**config.mk**
```make
export PLATFORM = asap7
export DESIGN_NAME = ipf_lcu_feeder_flat
export DESIGN_NICKNAME = d
export VERILOG_FILES = /design/src/rtl/ipf_pkg.sv /design/src/rtl/ipf_lcu_feeder_if.sv /design/src/rtl/ipf_skid_fifo2.sv /design/src/rtl/ipf_lcu_feeder.sv /design/src/flat_wrapper.sv
export SDC_FILE = /design/constraint.sdc
export NUM_CORES = 1
export LEC_CHECK = 0
export ABC_AREA = 1
export BUFFER_PORTS_ARGS = -buffer_cell BUFx2_ASAP7_75t_R
export CAP_MARGIN = 20
export CORE_ASPECT_RATIO = 0.8
export CORE_MARGIN = 1.5
export CORE_UTILIZATION = 63
export CORNER = TC
export DETAILED_ROUTE_END_ITERATION = 16
export GPL_TIMING_DRIVEN = 0
export PLACE_DENSITY = 0.87
export REMOVE_ABC_BUFFERS = 1
export SETUP_SLACK_MARGIN = 20.0
export SYNTH_ARGS = -nofsm -noshare
export SYNTH_HDL_FRONTEND = slang
export SYNTH_SLANG_ARGS = --single-unit
```
**constraint.sdc**
```tcl
# times in ps, capacitances in fF
create_clock -name clk -period 930 [get_ports clk]
set_input_delay 0 -clock clk [delete_from_list [all_inputs] [get_ports clk]]
set_output_delay 0 -clock clk [all_outputs]
set_load 10 [all_outputs]
```
**src/rtl/ipf_pkg.sv**
```systemverilog
// ipf_pkg: shared definitions for the image-processing filter front end.
// LCU size encodings, parameter-word field layout, image geometry, feeder FSM states.
package ipf_pkg;

    localparam int unsigned IMG_W  = 128;
    localparam int unsigned IMG_AW = 14;
    localparam int unsigned PRM_W  = 24;
    localparam int unsigned PRM_AW = 6;

    // Parameter word field positions
    localparam int unsigned PRM_TYPE_LO = 22;
    localparam int unsigned PRM_BAND_LO = 17;
    localparam int unsigned PRM_WO_BIT  = 16;
    localparam int unsigned PRM_OFF_LO  = 0;

    typedef enum logic [1:0] {
        LCU_16 = 2'd0,
        LCU_32 = 2'd1,
        LCU_64 = 2'd2
    } lcu_size_e;

    typedef enum logic [2:0] {
        ST_IDLE,
        ST_PRM0,
        ST_STREAM,
        ST_FLUSH,
        ST_DONE
    } feed_state_e;

    typedef struct packed {
        logic [1:0]  ty;
        logic [4:0]  band_pos;
        logic        wo_class;
        logic [15:0] offset;
    } prm_t;

    function automatic prm_t prm_unpack(input logic [PRM_W-1:0] w);
        prm_t p;
        p.ty       = w[PRM_TYPE_LO +: 2];
        p.band_pos = w[PRM_BAND_LO +: 5];
        p.wo_class = w[PRM_WO_BIT];
        p.offset   = w[PRM_OFF_LO +: 16];
        return p;
    endfunction

    // Encoding 3 is reserved and behaves as the largest LCU size
    function automatic lcu_size_e size_norm(input logic [1:0] cfg);
        lcu_size_e s;
        case (cfg)
            2'd0:    s = LCU_16;
            2'd1:    s = LCU_32;
            default: s = LCU_64;
        endcase
        return s;
    endfunction

endpackage

```
**src/rtl/ipf_lcu_feeder_if.sv**
```systemverilog
// ipf_lcu_feeder_if: control, image RAM, parameter RAM and pixel-stream signals of the feeder.
interface ipf_lcu_feeder_if;
    import ipf_pkg::*;

    logic                start;
    logic [1:0]          cfg_lcu_size;
    logic                img_rd;
    logic [IMG_AW-1:0]   img_addr;
    logic [7:0]          img_data;
    logic                prm_rd;
    logic [PRM_AW-1:0]   prm_addr;
    logic [PRM_W-1:0]    prm_data;
    logic                stall;
    logic                in_en;
    logic [7:0]          din;
    logic [1:0]          ipf_type;
    logic [4:0]          ipf_band_pos;
    logic                ipf_wo_class;
    logic [15:0]         ipf_offset;
    logic [2:0]          lcu_x;
    logic [2:0]          lcu_y;
    logic [1:0]          lcu_size;
    logic                done;
    logic                prm_err;

    modport master (
        input  start, cfg_lcu_size, img_data, prm_data, stall,
        output img_rd, img_addr, prm_rd, prm_addr, in_en, din,
               ipf_type, ipf_band_pos, ipf_wo_class, ipf_offset,
               lcu_x, lcu_y, lcu_size, done, prm_err
    );

    modport slave (
        output start, cfg_lcu_size, img_data, prm_data, stall,
        input  img_rd, img_addr, prm_rd, prm_addr, in_en, din,
               ipf_type, ipf_band_pos, ipf_wo_class, ipf_offset,
               lcu_x, lcu_y, lcu_size, done, prm_err
    );

endinterface

```
**src/rtl/ipf_skid_fifo2.sv**
```systemverilog
// ipf_skid_fifo2: 2-entry 8-bit FIFO absorbing RAM read returns while downstream stalls.
module ipf_skid_fifo2 (
    input  logic       clk,
    input  logic       reset,
    input  logic       push,
    input  logic [7:0] push_data,
    input  logic       pop,
    output logic [7:0] head,
    output logic [1:0] count
);

    logic [7:0] mem_q [2];
    logic [7:0] mem_d [2];
    logic       wr_ptr_q, wr_ptr_d;
    logic       rd_ptr_q, rd_ptr_d;
    logic [1:0] cnt_q, cnt_d;

    // Pointer/occupancy update; caller guarantees no push when full, no pop when empty
    always_comb begin
        mem_d    = mem_q;
        wr_ptr_d = wr_ptr_q;
        rd_ptr_d = rd_ptr_q;
        if (push) begin
            mem_d[wr_ptr_q] = push_data;
            wr_ptr_d        = ~wr_ptr_q;
        end
        if (pop) begin
            rd_ptr_d = ~rd_ptr_q;
        end
        cnt_d = cnt_q + {1'b0, push} - {1'b0, pop};
    end

    // Storage and pointer registers
    always_ff @(posedge clk) begin
        if (reset) begin
            mem_q    <= '{default: '0};
            wr_ptr_q <= 1'b0;
            rd_ptr_q <= 1'b0;
            cnt_q    <= '0;
        end else begin
            mem_q    <= mem_d;
            wr_ptr_q <= wr_ptr_d;
            rd_ptr_q <= rd_ptr_d;
            cnt_q    <= cnt_d;
        end
    end

    assign head  = mem_q[rd_ptr_q];
    assign count = cnt_q;

endmodule

```
**src/rtl/ipf_lcu_feeder.sv**
```systemverilog
// ipf_lcu_feeder: reads a 128x128 image and per-LCU parameters, streams pixels LCU by LCU.
// Optional feature macro IPF_FEED_TYPE_CLAMP_EN: ipf_type 3 is output as 0 and sets sticky prm_err.
module ipf_lcu_feeder
    import ipf_pkg::*;
(
    input  logic             clk,
    input  logic             reset,
    ipf_lcu_feeder_if.master bus
);

    feed_state_e       state_q, state_d;
    lcu_size_e         size_q, size_d;
    logic              prm_pend_q, prm_pend_d;
    logic              rd_pend_q, rd_pend_d;
    logic [5:0]        col_q, col_d, row_q, row_d;
    logic [2:0]        ix_q, ix_d, iy_q, iy_d;
    logic [2:0]        lx_q, lx_d, ly_q, ly_d;
    logic [11:0]       pix_q, pix_d;
    logic [PRM_W-1:0]  pf_q, pf_d;
    logic              pf_vld_q, pf_vld_d;
    prm_t              prm_q, prm_d;
    logic              in_en_q, in_en_d;
    logic [7:0]        din_q, din_d;
`ifdef IPF_FEED_TYPE_CLAMP_EN
    logic              prm_err_q, prm_err_d;
`endif

    logic [5:0]        sz_m1;
    logic [2:0]        n_m1;
    logic [11:0]       pix_last;
    logic [PRM_AW-1:0] cur_idx;
    logic [IMG_AW-1:0] addr_raw;
    logic              img_rd;
    logic [IMG_AW-1:0] img_addr;
    logic              prm_rd;
    logic [PRM_AW-1:0] prm_addr;
    logic              load_prm;
    logic [PRM_W-1:0]  load_word;
    logic              pop;
    logic [1:0]        fifo_cnt;
    logic [7:0]        fifo_head;
    logic [2:0]        occ;
    logic              out_last_lcu;

    function automatic prm_t prm_decode(input logic [PRM_W-1:0] w);
        prm_t p;
        p = prm_unpack(w);
`ifdef IPF_FEED_TYPE_CLAMP_EN
        if (p.ty == 2'd3) p.ty = 2'd0;
`endif
        return p;
    endfunction

    ipf_skid_fifo2 u_fifo (
        .clk       (clk),
        .reset     (reset),
        .push      (rd_pend_q),
        .push_data (bus.img_data),
        .pop       (pop),
        .head      (fifo_head),
        .count     (fifo_cnt)
    );

    // Size-dependent limits, image address packing and current LCU table index
    always_comb begin
        sz_m1    = 6'd63;
        n_m1     = 3'd1;
        pix_last = 12'd4095;
        cur_idx  = {4'b0, ly_q[0], lx_q[0]};
        addr_raw = {iy_q[0], row_q, ix_q[0], col_q};
        case (size_q)
            LCU_16: begin
                sz_m1    = 6'd15;
                n_m1     = 3'd7;
                pix_last = 12'd255;
                cur_idx  = {ly_q, lx_q};
                addr_raw = {iy_q, row_q[3:0], ix_q, col_q[3:0]};
            end
            LCU_32: begin
                sz_m1    = 6'd31;
                n_m1     = 3'd3;
                pix_last = 12'd1023;
                cur_idx  = {2'b0, ly_q[1:0], lx_q[1:0]};
                addr_raw = {iy_q[1:0], row_q[4:0], ix_q[1:0], col_q[4:0]};
            end
            default: ;
        endcase
    end

    // FSM next state, read issue, parameter prefetch and output-side LCU tracking
    always_comb begin
        state_d    = state_q;
        size_d     = size_q;
        prm_pend_d = prm_pend_q;
        col_d      = col_q;
        row_d      = row_q;
        ix_d       = ix_q;
        iy_d       = iy_q;
        lx_d       = lx_q;
        ly_d       = ly_q;
        pix_d      = pix_q;
        pf_d       = pf_q;
        pf_vld_d   = pf_vld_q;
        img_rd     = 1'b0;
        prm_rd     = 1'b0;
        prm_addr   = '0;
        load_prm   = 1'b0;
        load_word  = '0;
`ifdef IPF_FEED_TYPE_CLAMP_EN
        prm_err_d  = prm_err_q;
`endif

        pop          = (fifo_cnt != 2'd0) && !bus.stall;
        out_last_lcu = (lx_q == n_m1) && (ly_q == n_m1);
        // Credit a same-cycle pop so steady state sustains one read per cycle
        occ = {1'b0, fifo_cnt} + {2'b0, rd_pend_q} - {2'b0, pop};

        case (state_q)
            ST_IDLE: begin
                if (bus.start) begin
                    state_d    = ST_PRM0;
                    size_d     = size_norm(bus.cfg_lcu_size);
                    prm_pend_d = 1'b0;
                    pf_vld_d   = 1'b0;
                    col_d      = '0;
                    row_d      = '0;
                    ix_d       = '0;
                    iy_d       = '0;
`ifdef IPF_FEED_TYPE_CLAMP_EN
                    prm_err_d  = 1'b0;
`endif
                end
            end
            ST_PRM0: begin
                if (!prm_pend_q) begin
                    prm_rd     = 1'b1;
                    prm_pend_d = 1'b1;
                end else begin
                    prm_pend_d = 1'b0;
                    load_prm   = 1'b1;
                    load_word  = bus.prm_data;
                    lx_d       = '0;
                    ly_d       = '0;
                    pix_d      = '0;
                    state_d    = ST_STREAM;
                end
            end
            ST_STREAM: begin
                if (occ < 3'd2) begin
                    img_rd = 1'b1;
                    if (col_q == sz_m1) begin
                        col_d = '0;
                        if (row_q == sz_m1) begin
                            row_d = '0;
                            if (ix_q == n_m1) begin
                                ix_d = '0;
                                if (iy_q == n_m1) begin
                                    iy_d    = '0;
                                    state_d = ST_FLUSH;
                                end else begin
                                    iy_d = iy_q + 3'd1;
                                end
                            end else begin
                                ix_d = ix_q + 3'd1;
                            end
                        end else begin
                            row_d = row_q + 6'd1;
                        end
                    end else begin
                        col_d = col_q + 6'd1;
                    end
                end
            end
            ST_FLUSH: begin
                if ((fifo_cnt == 2'd0) && !rd_pend_q) state_d = ST_DONE;
            end
            ST_DONE: begin
                state_d = ST_IDLE;
            end
            default: state_d = ST_IDLE;
        endcase

        // Output side lags issue by at most a few pixels, so the prefetch
        // for LCU k+1 always lands long before the last pixel of LCU k pops.
        if ((state_q == ST_STREAM) || (state_q == ST_FLUSH)) begin
            if (prm_pend_q) begin
                pf_d       = bus.prm_data;
                pf_vld_d   = 1'b1;
                prm_pend_d = 1'b0;
            end else if (!pf_vld_q && !out_last_lcu) begin
                prm_rd     = 1'b1;
                prm_addr   = cur_idx + 6'd1;
                prm_pend_d = 1'b1;
            end
            if (pop) begin
                if (pix_q == pix_last) begin
                    pix_d = '0;
                    if (!out_last_lcu) begin
                        load_prm  = 1'b1;
                        load_word = pf_q;
                        pf_vld_d  = 1'b0;
                        if (lx_q == n_m1) begin
                            lx_d = '0;
                            ly_d = ly_q + 3'd1;
                        end else begin
                            lx_d = lx_q + 3'd1;
                        end
                    end
                end else begin
                    pix_d = pix_q + 12'd1;
                end
            end
        end

        prm_d = load_prm ? prm_decode(load_word) : prm_q;
`ifdef IPF_FEED_TYPE_CLAMP_EN
        if (load_prm && (load_word[PRM_TYPE_LO +: 2] == 2'd3)) prm_err_d = 1'b1;
`endif

        rd_pend_d = img_rd;
        in_en_d   = pop;
        din_d     = pop ? fifo_head : din_q;
        img_addr  = img_rd ? addr_raw : '0;
    end

    // State, counters and registered outputs
    always_ff @(posedge clk) begin
        if (reset) begin
            state_q    <= ST_IDLE;
            size_q     <= LCU_16;
            prm_pend_q <= 1'b0;
            rd_pend_q  <= 1'b0;
            col_q      <= '0;
            row_q      <= '0;
            ix_q       <= '0;
            iy_q       <= '0;
            lx_q       <= '0;
            ly_q       <= '0;
            pix_q      <= '0;
            pf_q       <= '0;
            pf_vld_q   <= 1'b0;
            prm_q      <= '0;
            in_en_q    <= 1'b0;
            din_q      <= '0;
`ifdef IPF_FEED_TYPE_CLAMP_EN
            prm_err_q  <= 1'b0;
`endif
        end else begin
            state_q    <= state_d;
            size_q     <= size_d;
            prm_pend_q <= prm_pend_d;
            rd_pend_q  <= rd_pend_d;
            col_q      <= col_d;
            row_q      <= row_d;
            ix_q       <= ix_d;
            iy_q       <= iy_d;
            lx_q       <= lx_d;
            ly_q       <= ly_d;
            pix_q      <= pix_d;
            pf_q       <= pf_d;
            pf_vld_q   <= pf_vld_d;
            prm_q      <= prm_d;
            in_en_q    <= in_en_d;
            din_q      <= din_d;
`ifdef IPF_FEED_TYPE_CLAMP_EN
            prm_err_q  <= prm_err_d;
`endif
        end
    end

    assign bus.img_rd       = img_rd;
    assign bus.img_addr     = img_addr;
    assign bus.prm_rd       = prm_rd;
    assign bus.prm_addr     = prm_addr;
    assign bus.in_en        = in_en_q;
    assign bus.din          = din_q;
    assign bus.ipf_type     = prm_q.ty;
    assign bus.ipf_band_pos = prm_q.band_pos;
    assign bus.ipf_wo_class = prm_q.wo_class;
    assign bus.ipf_offset   = prm_q.offset;
    assign bus.lcu_x        = lx_q;
    assign bus.lcu_y        = ly_q;
    assign bus.lcu_size     = size_q;
    assign bus.done         = (state_q == ST_DONE);
`ifdef IPF_FEED_TYPE_CLAMP_EN
    assign bus.prm_err      = prm_err_q;
`else
    assign bus.prm_err      = 1'b0;
`endif

endmodule
```
**src/flat_wrapper.sv**
```systemverilog
// flat-port wrapper written by rule: the top's interface ports become plain ports
module ipf_lcu_feeder_flat import ipf_pkg::*;
  (clk, reset, bus_start, bus_cfg_lcu_size, bus_img_data, bus_prm_data, bus_stall, bus_img_rd, bus_img_addr, bus_prm_rd, bus_prm_addr, bus_in_en, bus_din, bus_ipf_type, bus_ipf_band_pos, bus_ipf_wo_class, bus_ipf_offset, bus_lcu_x, bus_lcu_y, bus_lcu_size, bus_done, bus_prm_err);
  ipf_lcu_feeder_if bus_i ();
  input  logic clk;
  input  logic reset;
  input wire logic [$bits(bus_i.start)-1:0] bus_start;
  input wire logic [$bits(bus_i.cfg_lcu_size)-1:0] bus_cfg_lcu_size;
  input wire logic [$bits(bus_i.img_data)-1:0] bus_img_data;
  input wire logic [$bits(bus_i.prm_data)-1:0] bus_prm_data;
  input wire logic [$bits(bus_i.stall)-1:0] bus_stall;
  output wire logic [$bits(bus_i.img_rd)-1:0] bus_img_rd;
  output wire logic [$bits(bus_i.img_addr)-1:0] bus_img_addr;
  output wire logic [$bits(bus_i.prm_rd)-1:0] bus_prm_rd;
  output wire logic [$bits(bus_i.prm_addr)-1:0] bus_prm_addr;
  output wire logic [$bits(bus_i.in_en)-1:0] bus_in_en;
  output wire logic [$bits(bus_i.din)-1:0] bus_din;
  output wire logic [$bits(bus_i.ipf_type)-1:0] bus_ipf_type;
  output wire logic [$bits(bus_i.ipf_band_pos)-1:0] bus_ipf_band_pos;
  output wire logic [$bits(bus_i.ipf_wo_class)-1:0] bus_ipf_wo_class;
  output wire logic [$bits(bus_i.ipf_offset)-1:0] bus_ipf_offset;
  output wire logic [$bits(bus_i.lcu_x)-1:0] bus_lcu_x;
  output wire logic [$bits(bus_i.lcu_y)-1:0] bus_lcu_y;
  output wire logic [$bits(bus_i.lcu_size)-1:0] bus_lcu_size;
  output wire logic [$bits(bus_i.done)-1:0] bus_done;
  output wire logic [$bits(bus_i.prm_err)-1:0] bus_prm_err;
  assign bus_i.start = bus_start;
  assign bus_i.cfg_lcu_size = bus_cfg_lcu_size;
  assign bus_i.img_data = bus_img_data;
  assign bus_i.prm_data = bus_prm_data;
  assign bus_i.stall = bus_stall;
  assign bus_img_rd = bus_i.img_rd;
  assign bus_img_addr = bus_i.img_addr;
  assign bus_prm_rd = bus_i.prm_rd;
  assign bus_prm_addr = bus_i.prm_addr;
  assign bus_in_en = bus_i.in_en;
  assign bus_din = bus_i.din;
  assign bus_ipf_type = bus_i.ipf_type;
  assign bus_ipf_band_pos = bus_i.ipf_band_pos;
  assign bus_ipf_wo_class = bus_i.ipf_wo_class;
  assign bus_ipf_offset = bus_i.ipf_offset;
  assign bus_lcu_x = bus_i.lcu_x;
  assign bus_lcu_y = bus_i.lcu_y;
  assign bus_lcu_size = bus_i.lcu_size;
  assign bus_done = bus_i.done;
  assign bus_prm_err = bus_i.prm_err;
  ipf_lcu_feeder u_core (.clk(clk), .reset(reset), .bus(bus_i));
endmodule
```
**asap7_excerpts/config.mk**
```make
# From asap7/config.mk (excerpt)
# The design's config.mk overrides what is set with ?=.
export DONT_USE_CELLS          = *x1p*_ASAP7* *xp*_ASAP7*
export DONT_USE_CELLS          += SDF* ICG*
export PLACE_DENSITY ?= 0.60
export MIN_ROUTING_LAYER       ?= M2
export MIN_CLK_ROUTING_LAYER   ?= M4
export MAX_ROUTING_LAYER       ?= M7
```
**asap7_excerpts/tech.lef**
```lef
# From asap7/lef/asap7_tech_1x_201209.lef (excerpt)
LAYER M1
  TYPE ROUTING ;
  DIRECTION VERTICAL ;
  PITCH 0.036 ;
  WIDTH 0.018 ;
END M1
LAYER M2
  TYPE ROUTING ;
  DIRECTION HORIZONTAL ;
  WIDTH 0.018 ;
  PITCH 0.045 0.036 ;
END M2
LAYER M3
  TYPE ROUTING ;
  DIRECTION VERTICAL ;
  PITCH 0.036 ;
  WIDTH 0.018 ;
END M3
LAYER M4
  TYPE ROUTING ;
  DIRECTION HORIZONTAL ;
  PITCH 0.048 ;
  WIDTH 0.024 ;
END M4
LAYER M5
  TYPE ROUTING ;
  DIRECTION VERTICAL ;
  PITCH 0.048 ;
  WIDTH 0.024 ;
END M5
LAYER M6
  TYPE ROUTING ;
  DIRECTION HORIZONTAL ;
  PITCH 0.064 ;
  WIDTH 0.032 ;
END M6
LAYER M7
  TYPE ROUTING ;
  DIRECTION VERTICAL ;
  PITCH 0.064 ;
  WIDTH 0.032 ;
  TYPE ROUTING ;
  DIRECTION VERTICAL ;
END M7
# From asap7/lef/asap7sc7p5t_28_R_1x_220121a.lef (excerpt)
SITE asap7sc7p5t
  CLASS CORE ;
  SIZE 0.054 BY 0.270 ;
END asap7sc7p5t
```
**asap7_excerpts/setRC.tcl**
```tcl
# From asap7/setRC.tcl (excerpt)
# Resistance in kohm and capacitance in fF, per um of wire. Final timing uses extracted values instead.
set_layer_rc -layer M2 -resistance 4.62311E-02 -capacitance 1.84542E-01
set_layer_rc -layer M3 -resistance 3.63251E-02 -capacitance 1.53955E-01
set_layer_rc -layer M4 -resistance 2.03083E-02 -capacitance 1.89434E-01
set_layer_rc -layer M5 -resistance 1.93005E-02 -capacitance 1.71593E-01
set_layer_rc -layer M6 -resistance 1.18619E-02 -capacitance 1.76146E-01
set_layer_rc -layer M7 -resistance 1.25311E-02 -capacitance 1.47030E-01
set_wire_rc -signal -resistance 3.23151E-02 -capacitance 1.73323E-01
set_wire_rc -clock -resistance 5.13971E-02 -capacitance 1.44549E-01
```
**asap7_excerpts/cells.lib**
```liberty
/* Parts of the Liberty data used for synthesis and timing (excerpt, values as in the source).
   Cells: for some kinds of gate, the type with the most total area after synthesis (run 1). Some
   cells of the worst setup path after layout (run 1) are included. Some of that path's arcs have
   their delay table, with only the index points near the path's slews and loads. The other tables
   are samples, cut to their first index points. All files have the units and conditions of the
   first. Other cells, attributes and tables are omitted. */
/* asap7/lib/NLDM/asap7sc7p5t_INVBUF_RVT_TT_nldm_220122.lib.gz */
library (asap7sc7p5t_INVBUF_RVT_TT_nldm_211120) {
  delay_model : table_lookup;
  capacitive_load_unit (1,ff);
  leakage_power_unit : "1pW";
  time_unit : "1ps";
  voltage_unit : "1V";
  input_threshold_pct_fall : 50;
  input_threshold_pct_rise : 50;
  nom_temperature : 25;
  nom_voltage : 0.7;
  output_threshold_pct_fall : 50;
  output_threshold_pct_rise : 50;
  slew_lower_threshold_pct_fall : 10;
  slew_lower_threshold_pct_rise : 10;
  slew_upper_threshold_pct_fall : 90;
  slew_upper_threshold_pct_rise : 90;
  operating_conditions (PVT_0P7V_25C) {
    process : 1;
    temperature : 25;
    voltage : 0.7;
  }
  lu_table_template (delay_template_7x7_x1) {
    variable_1 : input_net_transition;
    variable_2 : total_output_net_capacitance;
  }
  cell (BUFx2_ASAP7_75t_R) {
    area : 0.0729;
    pin (Y) {
      direction : output;
      function : "A";
      timing () {
        related_pin : "A";
        timing_sense : positive_unate;
        timing_type : combinational;
        cell_rise (delay_template_7x7_x1) {
          index_1 ("20, 40");
          index_2 ("1.44, 2.88");
          values ( \
            "22.2077, 25.515", \
            "27.6291, 31.04" \
          );
        }
      }
    }
    pin (A) {
      direction : input;
      capacitance : 0.534279;
    }
  }
  cell (INVx1_ASAP7_75t_R) {
    area : 0.04374;
    leakage_power () {
      value : 51.1588;
    }
    pin (Y) {
      direction : output;
      function : "!A";
    }
    pin (A) {
      direction : input;
      capacitance : 0.619928;
    }
  }
}
/* asap7/lib/NLDM/asap7sc7p5t_SEQ_RVT_TT_nldm_220123.lib */
library (asap7sc7p5t_SEQ_RVT_TT_nldm_220123) {
  power_lut_template (passive_power_template_7x1) {
    variable_1 : input_transition_time;
  }
  cell (DFFHQNx1_ASAP7_75t_R) {
    area : 0.2916;
    leakage_power () {
      value : 229.737;
    }
    pin (QN) {
      direction : output;
      function : "IQN";
    }
    pin (CLK) {
      direction : input;
      capacitance : 0.474736;
      internal_power () {
        when : "(!D * !QN)";
        fall_power (passive_power_template_7x1) {
          index_1 ("5, 10");
          values ( \
            "0.573837, 0.570405" \
          );
        }
      }
    }
    pin (D) {
      direction : input;
      capacitance : 0.558822;
    }
    ff (IQN,IQNN) {
      clocked_on : "CLK";
      next_state : "!D";
    }
  }
}
/* asap7/lib/NLDM/asap7sc7p5t_SIMPLE_RVT_TT_nldm_211120.lib.gz */
library (asap7sc7p5t_SIMPLE_RVT_TT_nldm_211120) {
  lu_table_template (delay_template_7x7_x1) {
    variable_1 : input_net_transition;
    variable_2 : total_output_net_capacitance;
  }
  cell (AND3x1_ASAP7_75t_R) {
    area : 0.08748;
    pin (Y) {
      direction : output;
      function : "(A * B * C)";
      timing () {
        related_pin : "C";
        timing_sense : positive_unate;
        timing_type : combinational;
        cell_fall (delay_template_7x7_x1) {
          index_1 ("80, 160");
          index_2 ("1.44, 2.88, 5.76");
          values ( \
            "36.483, 41.5734, 51.1135", \
            "46.8735, 52.1871, 61.8455" \
          );
        }
      }
    }
    pin (A) {
      direction : input;
      capacitance : 0.589755;
    }
    pin (B) {
      direction : input;
      capacitance : 0.553015;
    }
    pin (C) {
      direction : input;
      capacitance : 0.55229;
    }
  }
  cell (NAND2x1_ASAP7_75t_R) {
    area : 0.08748;
    leakage_power () {
      value : 91.2355;
    }
    pin (Y) {
      direction : output;
      function : "(!A) + (!B)";
      timing () {
        related_pin : "B";
        timing_sense : negative_unate;
        timing_type : combinational;
        cell_fall (delay_template_7x7_x1) {
          index_1 ("40, 80, 160, 320");
          index_2 ("0.72, 1.44, 2.88");
          values ( \
            "12.9037, 16.8992, 23.1671", \
            "15.9811, 21.3879, 30.0204", \
            "19.2702, 26.6206, 38.4652", \
            "21.6028, 31.7518, 47.6553" \
          );
        }
      }
    }
    pin (A) {
      direction : input;
      capacitance : 0.990183;
    }
    pin (B) {
      direction : input;
      capacitance : 0.990331;
    }
  }
  cell (NOR2x1_ASAP7_75t_R) {
    area : 0.08748;
    leakage_power () {
      value : 82.0628;
    }
    pin (Y) {
      direction : output;
      function : "(!A * !B)";
    }
    pin (A) {
      direction : input;
      capacitance : 1.00136;
    }
    pin (B) {
      direction : input;
      capacitance : 1.01718;
    }
  }
  cell (NOR2x2_ASAP7_75t_R) {
    area : 0.1458;
    pin (Y) {
      direction : output;
      function : "(!A * !B)";
      timing () {
        related_pin : "A";
        timing_sense : negative_unate;
        timing_type : combinational;
        cell_rise (delay_template_7x7_x1) {
          index_1 ("80, 160, 320");
          index_2 ("11.52, 23.04");
          values ( \
            "48.2989, 72.3096", \
            "61.4673, 90.4907", \
            "79.2723, 115.73" \
          );
        }
      }
    }
    pin (A) {
      direction : input;
      capacitance : 1.93079;
    }
    pin (B) {
      direction : input;
      capacitance : 2.05083;
    }
  }
}
```
Word level (Yosys, flattened, before mapping) --
Cells that the tools add are included.
Operators by class: add/subtract/negate cells 12, $mul 0, div/mod/pow operators 0, magnitude comparators 4, equality and inequality tests 21, shifts and indexed selects 0, mux-type cells 95, bitwise operators 4, reductions and logical operators 23
Operators by type and width (number):
- $mux 24 | 6
- $mux 3 | 32
- $mux 12 | 5
- $mux 6 | 9
- $pmux 6 s2 | 4
- $mux 8 | 4
- $pmux 14 s2 | 1
- $mux 1 | 24
- $pmux 12 s2 | 1
- $add 6x1->6 const B | 3
- $pmux 3 s2 | 3
- $bwmux 16 | 1
- $mux 14 | 1
- $ne 2x1->1 const B | 7
- $add 12x1->12 const B | 1
- $add 3x1->3 const B | 4
- $eq 12x12->1 | 1
- $eq 3x3->1 | 4
- $eq 6x6->1 | 2
- $pmux 3 s4 | 1
- $demux 8 s1 | 1
- $reduce_and 8->1 | 1
- $eq 3x2->1 const B | 2
- $logic_not 2->1 | 3
- other kinds (25) | 38
Word-level totals: bits in registers 121, latch bits 0, memory bits (writable) 0, memory bits (read-only) 0, input port bits 38, output and inout port bits 65, logic and storage cells 183, memories 0

Longest topological paths before layout --
Gate-level depths: netlist (run 1).
depth after elaboration 9, mapped depth 12, gate-level depth less buffers 11

By module --
A second synthesis (run 1) with hierarchy kept.
Second synthesis, totals: cells, all modules 863, area total of the unflattened synthesis 103.387 µm²
By module, submodules not included:
- ipf_lcu_feeder | instances 1, cells each 749, area an instance 88.559 µm², seq. area each 29.452 µm²
- ipf_skid_fifo2 | instances 1, cells each 114, area an instance 14.828 µm², seq. area each 5.832 µm²

Least setup slack after synthesis (run 1) --
No wires, ideal clock.
path kind register to register, start point register u_core.lx_q[0] (netlist: u_core.bus.lcu_x[0]), end point register u_core.prm_q, in the netlist u_core.bus.ipf_offset[0], library setup time 18.0 ps, arrival 330.3 ps, required time 912.0 ps, setup slack 581.7 ps, stages on the path, launching flop included 11, buffers on the path 2, period minus slack after synthesis 348.3 ps, cells stage by stage DFFHQNx1 > BUFx2 > INVx1 > AND3x1 > INVx1 > NOR2x1 > NOR2x2 > INVx3 > BUFx2 > OA21x2 > OA21x2
Between the ends: longest elaborated chain between the ends 6, elaborated cells on any way between the ends 10, those cells by class eq/ne (1); mux (8); reduce/logical (1)
RTL lines:
- start: declaration | line ipf_lcu_feeder.sv:17 | logic [2:0] lx_q, lx_d, ly_q, ly_d;
- start signal: assignment | line ipf_lcu_feeder.sv:257 | lx_q <= lx_d;
- $eq 3x3->1 (*) | line ipf_lcu_feeder.sv:114 | out_last_lcu = (lx_q == n_m1) && (ly_q == n_m1);
- $logic_and 1x1->1 (*) | line ipf_lcu_feeder.sv:114
- $mux 24 or $mux 1 (tied branches) | line ipf_lcu_feeder.sv:198 | if (!out_last_lcu) begin
- $mux 24 or $mux 1 (tied branches) | line ipf_lcu_feeder.sv:196 | if (pix_q == pix_last) begin
- $mux 24 or $mux 1 (tied branches) | line ipf_lcu_feeder.sv:195 | if (pop) begin
- $mux 24 or $mux 1 (tied branches) | line ipf_lcu_feeder.sv:185 | if ((state_q == ST_STREAM) || (state_q == ST_FLUSH)) begin
- end signal: assignment | line ipf_lcu_feeder.sv:262 | prm_q <= prm_d;
- end: declaration | line ipf_lcu_feeder.sv:21 | prm_t prm_q, prm_d;
Every way passes the cells marked *; elsewhere a longest branch is shown, timed or not. A chain may end at the register's enable or synchronous reset.

Worst setup path after layout (run 1) --
start point register u_core.state_q[1], end point register u_core.prm_q, in the netlist u_core.bus.ipf_offset[10]
Between the ends: longest elaborated chain between the ends 6, elaborated cells on any way between the ends 14, those cells by class eq/ne (3); mux (10); reduce/logical (1)
RTL lines:
- start: declaration | line ipf_lcu_feeder.sv:11 | feed_state_e state_q, state_d;
- start signal: assignment | line ipf_lcu_feeder.sv:249 | state_q <= state_d;
- $eq 3x1->1 | line ipf_lcu_feeder.sv:118 | case (state_q)
- $mux 24 or $mux 1 (tied branches) | line ipf_lcu_feeder.sv:118
- $mux 24 or $mux 1 (tied branches) | line ipf_lcu_feeder.sv:198
- $mux 24 or $mux 1 (tied branches) | line ipf_lcu_feeder.sv:196
- $mux 24 or $mux 1 (tied branches) | line ipf_lcu_feeder.sv:195
- $mux 24 or $mux 1 (tied branches) | line ipf_lcu_feeder.sv:185
Parallel ways exist; a longest one is shown, timed or not.

Cells and area after synthesis (run 1), for the excerpt's cell types --
Instances and area:
- DFFHQNx1 | number 121, area 35.284 µm²
- NAND2x1 | number 79, area 6.911 µm²
- NOR2x1 | number 72, area 6.299 µm²
- INVx1 | number 143, area 6.255 µm²
- AND3x1 | number 31, area 2.712 µm²
- BUFx2 | number 37, area 2.697 µm²
- NOR2x2 | number 3, area 0.437 µm²
- types not in the excerpt (29) | number 339, area 38.214 µm²
- all cells | number 825, area 98.809 µm²

Slew, load and delay along the final worst setup path (run 1) --
Loads are pin plus wire capacitance. Wire resistance can move a delay away from a plain table lookup.
Start of the path: path kind register to register, clock arrival at the launching flip-flop 82.5 ps
Arcs:
- DFFHQNx1 | timing arc CLK->QN, edges rise->fall, wire delay to the input 0.0 ps, input slew 15.2 ps, fanout 17, load capacitance 14.58 fF, arc delay 103.5 ps, output arrival 186.0 ps
- AND3x1 | timing arc C->Y, edges fall->fall, wire delay to the input 2.0 ps, input slew 117.3 ps, fanout 5, load capacitance 3.96 fF, arc delay 49.9 ps, output arrival 237.9 ps
- NAND2x1 | timing arc B->Y, edges fall->rise, wire delay to the input 0.4 ps, input slew 32.6 ps, fanout 32, load capacitance 30.08 fF, arc delay 119.2 ps, output arrival 357.5 ps
- INVx1 | timing arc A->Y, edges rise->fall, wire delay to the input 10.3 ps, input slew 300.1 ps, fanout 13, load capacitance 17.44 fF, arc delay 145.8 ps, output arrival 513.5 ps
- NOR2x2 | timing arc A->Y, edges fall->rise, wire delay to the input 7.4 ps, input slew 197.2 ps, fanout 13, load capacitance 15.66 fF, arc delay 75.8 ps, output arrival 596.8 ps
- NAND2x1 | timing arc B->Y, edges rise->fall, wire delay to the input 1.4 ps, input slew 105.3 ps, fanout 1, load capacitance 1.26 fF, arc delay 21.5 ps, output arrival 619.6 ps
- AOI21x1 | timing arc A1->Y, edges fall->rise, wire delay to the input 0.1 ps, input slew 28.1 ps, fanout 1, load capacitance 0.73 fF, arc delay 14.5 ps, output arrival 634.2 ps
- BUFx2 | timing arc A->Y, edges rise->rise, wire delay to the input 0.1 ps, input slew 39.3 ps, fanout 1, load capacitance 0.85 fF, arc delay 26.0 ps, output arrival 660.3 ps
End of the path: arrival 660.4 ps, required time 999.1 ps, setup slack 338.6 ps

==> results of run 1 <==
==> layout make-up <==
class	instances	area [um2]	area share
Clock buffer	24	5.18	0.0430
Sequential cell	121	35.3	0.293
Tap cell	82	2.39	0.0198
Multi-Input combinational cell	508	53.1	0.441
Timing Repair Buffer	223	17.0	0.141
Inverter	149	6.63	0.0551
Clock inverter	8	0.802	0.00666
Tie cell	1	0.0437	0.000363
==> cell families after synthesis <==
family                    Yosys count  share of synthesized area
and+or+nand+nor                   259                      0.249
AOI/OAI and AO/OA                 232                      0.261
buffers and inverters             195                      0.105
DFF                               121                      0.357
xor gates and xnor gates           17                     0.0277
other                               1                   0.000443
==> synthesized netlist by cell type (2+ instances only) <==
master | number | area [um2]
DFFHQNx1 | 121 | 35.3
AND3x1 | 31 | 2.71
OR2x2 | 2 | 0.175
BUFx3 | 4 | 0.350
INVx2 | 5 | 0.292
XNOR2x2 | 3 | 0.481
OR3x1 | 16 | 1.40
AND4x1 | 3 | 0.306
NOR2x1 | 72 | 6.30
NOR3x1 | 5 | 0.802
AO32x1 | 4 | 0.467
AO21x1 | 47 | 4.11
OA211x2 | 51 | 5.95
INVx1 | 143 | 6.25
BUFx2 | 37 | 2.70
XOR2x2 | 13 | 2.08
BUFx6f | 4 | 0.583
NOR2x2 | 3 | 0.437
NAND2x1 | 79 | 6.91
NAND3x1 | 9 | 1.44
AOI211x1 | 3 | 0.525
AOI22x1 | 10 | 1.46
OA22x2 | 3 | 0.437
AOI21x1 | 43 | 5.02
AND2x2 | 20 | 1.75
OA21x2 | 48 | 4.90
NAND2x2 | 6 | 0.875
AO22x1 | 6 | 0.787
OR4x1 | 12 | 1.22
OAI21x1 | 16 | 1.87
==> state kept, by name, indices dropped and copies added (netlist names) <==
| name | flops |
|---|---|
| u_core.bus.ipf_wo_class | 1 |
| u_core.ix_q | 3 |
| u_core.u_fifo.count | 2 |
| u_core.iy_q | 3 |
| u_core.pf_q | 24 |
| u_core.state_q | 3 |
| u_core.bus.lcu_y | 3 |
| u_core.rd_pend_q | 1 |
| u_core.col_q | 6 |
| u_core.row_q | 6 |
| u_core.pix_q | 12 |
| u_core.u_fifo.mem_q | 16 |
| u_core.prm_pend_q | 1 |
| u_core.bus.din | 8 |
| u_core.bus.ipf_offset | 16 |
| u_core.pf_vld_q | 1 |
| u_core.bus.lcu_size | 2 |
| u_core.bus.lcu_x | 3 |
| u_core.bus.in_en | 1 |
| u_core.u_fifo.wr_ptr_q | 1 |
| u_core.bus.ipf_type | 2 |
| u_core.u_fifo.rd_ptr_q | 1 |
| u_core.bus.ipf_band_pos | 5 |
==> worst max-delay path by stage <==
stage | start | to | slack (ps) | cells past startpoint
final | u_core.state_q[1] | u_core.bus.ipf_offset[10] | 339 | 7
after detailed placement | u_core.state_q[1] | u_core.bus.lcu_x[0] | 363 | 5
after CTS | u_core.state_q[1] | u_core.bus.ipf_offset[11] | 341 | 7
after floorplan | u_core.state_q[1] | u_core.bus.lcu_x[0] | 453 | 5
after global placement | u_core.state_q[1] | u_core.bus.lcu_x[0] | 363 | 5
after global routing | u_core.state_q[1] | u_core.bus.ipf_offset[10] | 318 | 7
==> report_power, final <==
group	switching, mW	internal [mW]	total [mW]	leakage, nW
logic	0.156	0.0874	0.244	83.2
registers	0.0247	0.193	0.217	26.6
clock network	0.0712	0.121	0.193	8.82
==> worst min-delay path: cells and delay by family <==
kind / cells / cell delay, ps
buffers and inverters: 4 / 59
AO/OA/AOI/OAI: 1 / 32
AND/OR/NAND/NOR: 1 / 9
==> timing repair <==
| action | CTS | global route |
|---|---|---|
| setup endpoints to repair | 0 | 0 |
| endpoints found under the hold margin | 85 | 1 |
| hold buffers | 117 | 1 |
==> stage by stage <==
stage	hold WS (ps)	std cells	area, um2	worst slack (ps)	util
global route	1.82	1116	120	318	0.778
detailed placement	30.0	964	105	363	0.681
global placement	29.1	962	105	363	0.677
floorplan	-5.29	779	95.1	453	-
finish	4.11	1116	120	339	0.778
CTS	0.614	1113	120	341	0.775
==> per-layer routing <==
metal / up-vias / track usage / routed length, um / share of wire
M1: 3085 / - / - / -
M7: - / 0 / 0 / 0
M2: 4004 / 0.228 / 771 / 0.38
M3: 425 / 0.213 / 999 / 0.49
M5: 0 / 0.0351 / 77 / 0.038
M4: 78 / 0.0347 / 191 / 0.094
M6: 0 / 0 / 0 / 0
==> summary.txt, run 1 <==
Finish
  • Most common cell after layout, fill and taps aside: BUFx2
  • Most frequent cells in the layout: 219 x BUFx2, 142 x INVx1, 121 x DFFHQNx1
  • Area Overhead vs Synth: 21.9%
  • Share of post-route cells with drive strength above 1: 0.399
  • Antenna Cells: 0
  • Fill count: 689
  • Final net count: 1059

Routing
  • DR WL/cell: 1.83 um
  • 1st-pass router iterations: 4
  • DRT antenna net count: 0
  • Drt initial violations: 195
  • WL final: slightly above 2000 um
  • Routed vias/inst: 6.80
  • Post-route DRC: 0
  • Vias: 7592

Flow run
  • Max-cap violations: 0

Clock tree
  • Worst-path clk slew: 15 ps
  • CTS Sinks: 121
  • Number of CTS-inserted buffers: 17
  • Setup Fix Bufs, Post-CTS: 0
  • Max Root-Sink Buffers: 2
  • Root Buffer: BUFx4
  • Clock Latency Late Sink: 83 ps
  • Max H-tree Level: 4
  • CTS tree: built
  • Post_cts resized: 0

STA
  • Setup TNS: 0 ps
  • Worst Max-Slew Pin Slew: 309 ps
  • Min cycle time layout: 591 ps
  • Max Transition Viols Final: 0
  • RSZ-0062 raised after global routing: false
  • F_max: 1690 MHz
  • Worst slew margin: 0.0353
  • Final setup fails: 0
  • Endpoints failing hold: 0
  • Layout Skew: 4.76 ps
  • Tcrit/Tclk final: 0.636

Yosys
  • Main synth FF type: DFFHQNx1
  • #FFs+latches synth: 121
  • Average size of a mapped cell: 0.120 um2
  • Sequential-to-total area share from yosys stat: 0.357
  • Mapped Cells: 825
  • Yosys cell types: 36
  • Synthesized cell area: 98.8 um2
  • Yosys warns: 1
  • Post-synth ARST share: 0

Min path
  • Hold/Removal Path Class: input port to flip-flop
  • Worst hold endpoint: u_core.pf_q[13]
  • Hold_sp: bus_prm_data[13]
  • Cell count of the worst hold path: 6

Floorplan
  • Die Ht: 14.2 um
  • Ports: 103
  • Core Box Area: between 150 and 200 um2
  • # rows: 41
  • Die X: about 17 um
  • Starting Density: 0.638
  • Die area: around 240 um2

Setup path
  • Reg2reg path depth: 7
  • CP max stage cell: INVx1
  • Bufs and invs on worst path: 2
  • Critical Path RT: 999 ps
  • RR Startpoint: u_core.state_q[1]
  • R2R setup slack: 339 ps
  • CP peak stage delay: 146 ps
  • Crit path capture type: flip-flop
  • Crit start category: flip-flop
  • Critical path type: flip-flop to flip-flop
  • CP Max Fanout: 32
  • Ordered list of cells on the worst path: AND3x1, NAND2x1, INVx1, NOR2x2, NAND2x1, AOI21x1, BUFx2
  • CP delay by family, top: simple AND/OR/NAND/NOR gates
  • Data arrival time of the critical path: approximately 660 ps
  • Worst r2r dst: u_core.bus.ipf_offset[10]
  • CP most frequent cell: NAND2x1

Placed design
  • Port Buffers: 101
  • Post-DP HPWL: between 1000 and 1500 um
  • Gpl congestion: 0.565

Power and ir drop
  • Static Leak: 119 nW
  • PD cells: 5430 nW/um2
  • Final Total Pwr: about 650 uW
  • Peak VDD IR: 2.20 mV

Global routing
  • Gr ovfl total: 0
  • Global-route usage over all layers: 0.105
  • First-pass GRT wire length: 3290 um
  • Vias in the first global route: about 7200
  • Pin count of the biggest net entering global routing: 41

Status
  • Outcome: complete, no violations
(Power assumes the default switching activity.)
==> run 2: changes to the inputs <==
Settings changed: ABC_AREA 1 to 0, CORE_UTILIZATION 63 to 53, PLACE_DENSITY 0.87 to 0.79.
Clock period 930 ps to 490 ps, I/O delays scaled along.
==> summary.txt, run 2 <==
STA
  • Max Transition Viols Final: 0
  • F_max: 2250 MHz
  • Final hold slack: between 4 and 5 ps
  • Min cycle time layout: 445 ps
  • Final setup margin: 45.4 ps
  • Endpoints failing hold: 0
  • Final setup fails: 0
  • Layout Skew: approximately 5.7 ps
  • RSZ-0062 raised after global routing: false
  • Worst slew margin: 0.104
  • Tcrit/Tclk final: 0.907
  • Worst Max-Slew Pin Slew: between 200 and 300 ps

Clock tree
  • CTS Sinks: 121
  • Number of CTS-inserted buffers: 17
  • Worst-path clk slew: 15 ps
  • Clock Latency Late Sink: 85 ps
  • Max Root-Sink Buffers: 2
  • Root Buffer: BUFx4
  • CTS tree: built
  • Max H-tree Level: 4
  • Setup Fix Bufs, Post-CTS: 0

Yosys
  • #FFs+latches synth: around 120
  • Synthesized cell area: just under 100 um2
  • Mapped Cells: around 800
  • Most frequent cells after synthesis: 121 x DFFHQNx1, 98 x NAND2x1, 78 x INVx1
  • Synth top area share: 0.365
  • Yosys warns: 1
  • Largest cells by area after synthesis: DFFHQNx1 36%, OA211x2 9.2%, NAND2x1 8.9%
  • Area leader, netlist: DFFHQNx1
  • Post-synth ARST share: 0
  • Sequential-to-total area share from yosys stat: 0.365
  • Average size of a mapped cell: between 0.1 and 0.15 um2
  • Main synth FF type: DFFHQNx1
  • Yosys cell types: 35
  • Top-count cell post-synth: DFFHQNx1

Status
  • Outcome: complete, no violations

Floorplan
  • Ports: ~100
  • Starting Density: 0.541
  • Die area: 273 um2
  • Die X: approximately 18 um
  • # rows: 44
  • Die Ht: 15.1 um
  • Core Box Area: around 180 um2

Placed design
  • Post-DP HPWL: roughly 1300 um
  • Place WS: 34.0 ps
  • Port Buffers: 101
  • Gpl congestion: 0.551

Finish
  • Share of post-route cells with drive strength above 1: 0.474
  • Most common cell after layout, fill and taps aside: BUFx2
  • Most frequent cells in the layout: 249 x BUFx2, 118 x DFFHQNx1, 98 x NAND2x1
  • Top reg by flops: u_core.pf_q
  • Area Overhead vs Synth: 24.2%
  • Max reg flops: 24
  • Final net count: 1023
  • Multi-input logic area: 53.0 um2
  • Antenna Cells: 0
  • Register area: approximately 35 um2
  • Fill count: between 800 and 900

Min path
  • Hold_sp: bus_start
  • Hold/Removal Path Class: input port to flip-flop

Setup path
  • Ordered list of cells on the worst path: NAND2x1, OR2x2, AO221x2, INVx2, OA211x2, BUFx2
  • Critical Path RT: 490 ps
  • Crit start category: flip-flop
  • CP max stage cell: DFFHQNx2
  • RR Startpoint: u_core.u_fifo.count[0]
  • CP delay by family, top: compound AO/OA/AOI/OAI gates
  • Crit path from: u_core.state_q[2]
  • Data arrival time of the critical path: roughly 440 ps
  • Critical path type: flip-flop to output port
  • Bufs and invs on worst path: 2
  • CP Max Fanout: 14
  • CP peak stage delay: 82 ps
  • Crit path capture type: output port

Routing
  • DR WL/cell: between 1.5 and 2 um
  • Routed vias/inst: 7.17
  • 1st-pass router iterations: 4
  • DRT antenna net count: 0
  • Vias: 7784
  • Drt initial violations: 154
  • Post-route DRC: 0
  • WL final: 2050 um

Power and ir drop
  • Static Leak: 120 nW
  • PD cells: 8300 nW/um2
  • Peak VDD IR: 3.79 mV

Global routing
  • First-pass GRT wire length: 3290 um
  • Vias in the first global route: 7139
  • Global-route usage over all layers: 0.0910
  • Gr ovfl total: 0
  • Pin count of the biggest net entering global routing: 51

Flow run
  • Max-cap violations: 0
==> run 2: cell count changes in the layout (fill, tap and decap cells not counted), sizes merged, moves of 13 or more <==
cell | before | now
OR3 | 16 | 37
OA211 | 51 | 76
INV | 157 | 86
NAND2 | 85 | 99
OR2 | 2 | 17
AND3 | 31 | 16
AOI21 | 43 | 30
AO21 | 47 | 34
NOR2 | 75 | 39
BUF | 247 | 274
==> run 2: timing repair <==
item,CTS,global route
hold buffers,145,2
pin swaps,0,0
endpoints found under the hold margin,69,2
endpoints found under the setup margin,14,7
resized for setup,2,3
==> run 2: final cells by class <==
| class | count | area share |
|---|---|---|
| sequential | 121 | 0.294 |
| tie | 1 | 0.000364 |
| inverter | 79 | 0.0291 |
| timing repair buffer | 253 | 0.160 |
| clock inverter | 11 | 0.0166 |
| tap | 88 | 0.0214 |
| clock buffer | 21 | 0.0376 |
| multi-input combinational | 512 | 0.441 |
==> run 2: metal layers <==
layer	vias to the layer above	routed length, um	global-route usage	share of wire
M1	3086	-	-	-
M2	4175	815	0.209	0.40
M3	444	999	0.181	0.49
M4	79	172	0.0279	0.084
M5	0	60	0.0234	0.029
M6	0	0	0	0
M7	-	0	0	0
==> run 2: where the power goes <==
group | internal [mW] | total, mW | switching [mW]
clock network | 0.208 | 0.351 | 0.143
registers | 0.334 | 0.362 | 0.0287
logic | 0.117 | 0.284 | 0.167
==> run 2: per-stage QoR <==
stage	instance area, um2	util	power, mW	TNS, ps	cells
2_1_floorplan	91.8	-	0.583	0	713
3_5_place_dp	103	0.575	0.633	0	907
5_1_grt	120	0.671	1.02	0	1086
3_3_place_gp	102	0.568	0.631	-1903	902
4_1_cts	120	0.670	0.996	0	1084
6_report	120	0.671	0.997	0	1086
==> run 2: path summary, 6_finish.rpt <==
kind / cells after the start / slack, ps / endpoint
setup / recovery: 6 / 45 / bus_img_addr[4]
hold / removal: 6 / 4 / u_core.prm_pend_q
setup reg to reg: 6 / 62 / u_core.bus.ipf_wo_class
hold reg to reg: 1 / 55 / u_core.pix_q[3]
==> run 2: worst min-delay path, delay by kind of cell <==
family	cells	cell delay, ps
buffers and inverters	3	50
AND/OR/NAND/NOR	1	7
AO/OA/AOI/OAI	2	42
==> run 2: cells by family (layout without fill, tap and decap cells) <==
kind of cell | Yosys count | after routing | synth area share
AOI/OAI and AO/OA | 226 | 226 | 0.268
buffers and inverters | 145 | 364 | 0.0874
other | 1 | 1 | 0.000452
and+or+nand+nor | 272 | 272 | 0.257
xor gates and xnor gates | 14 | 14 | 0.0232
DFF | 121 | 121 | 0.365
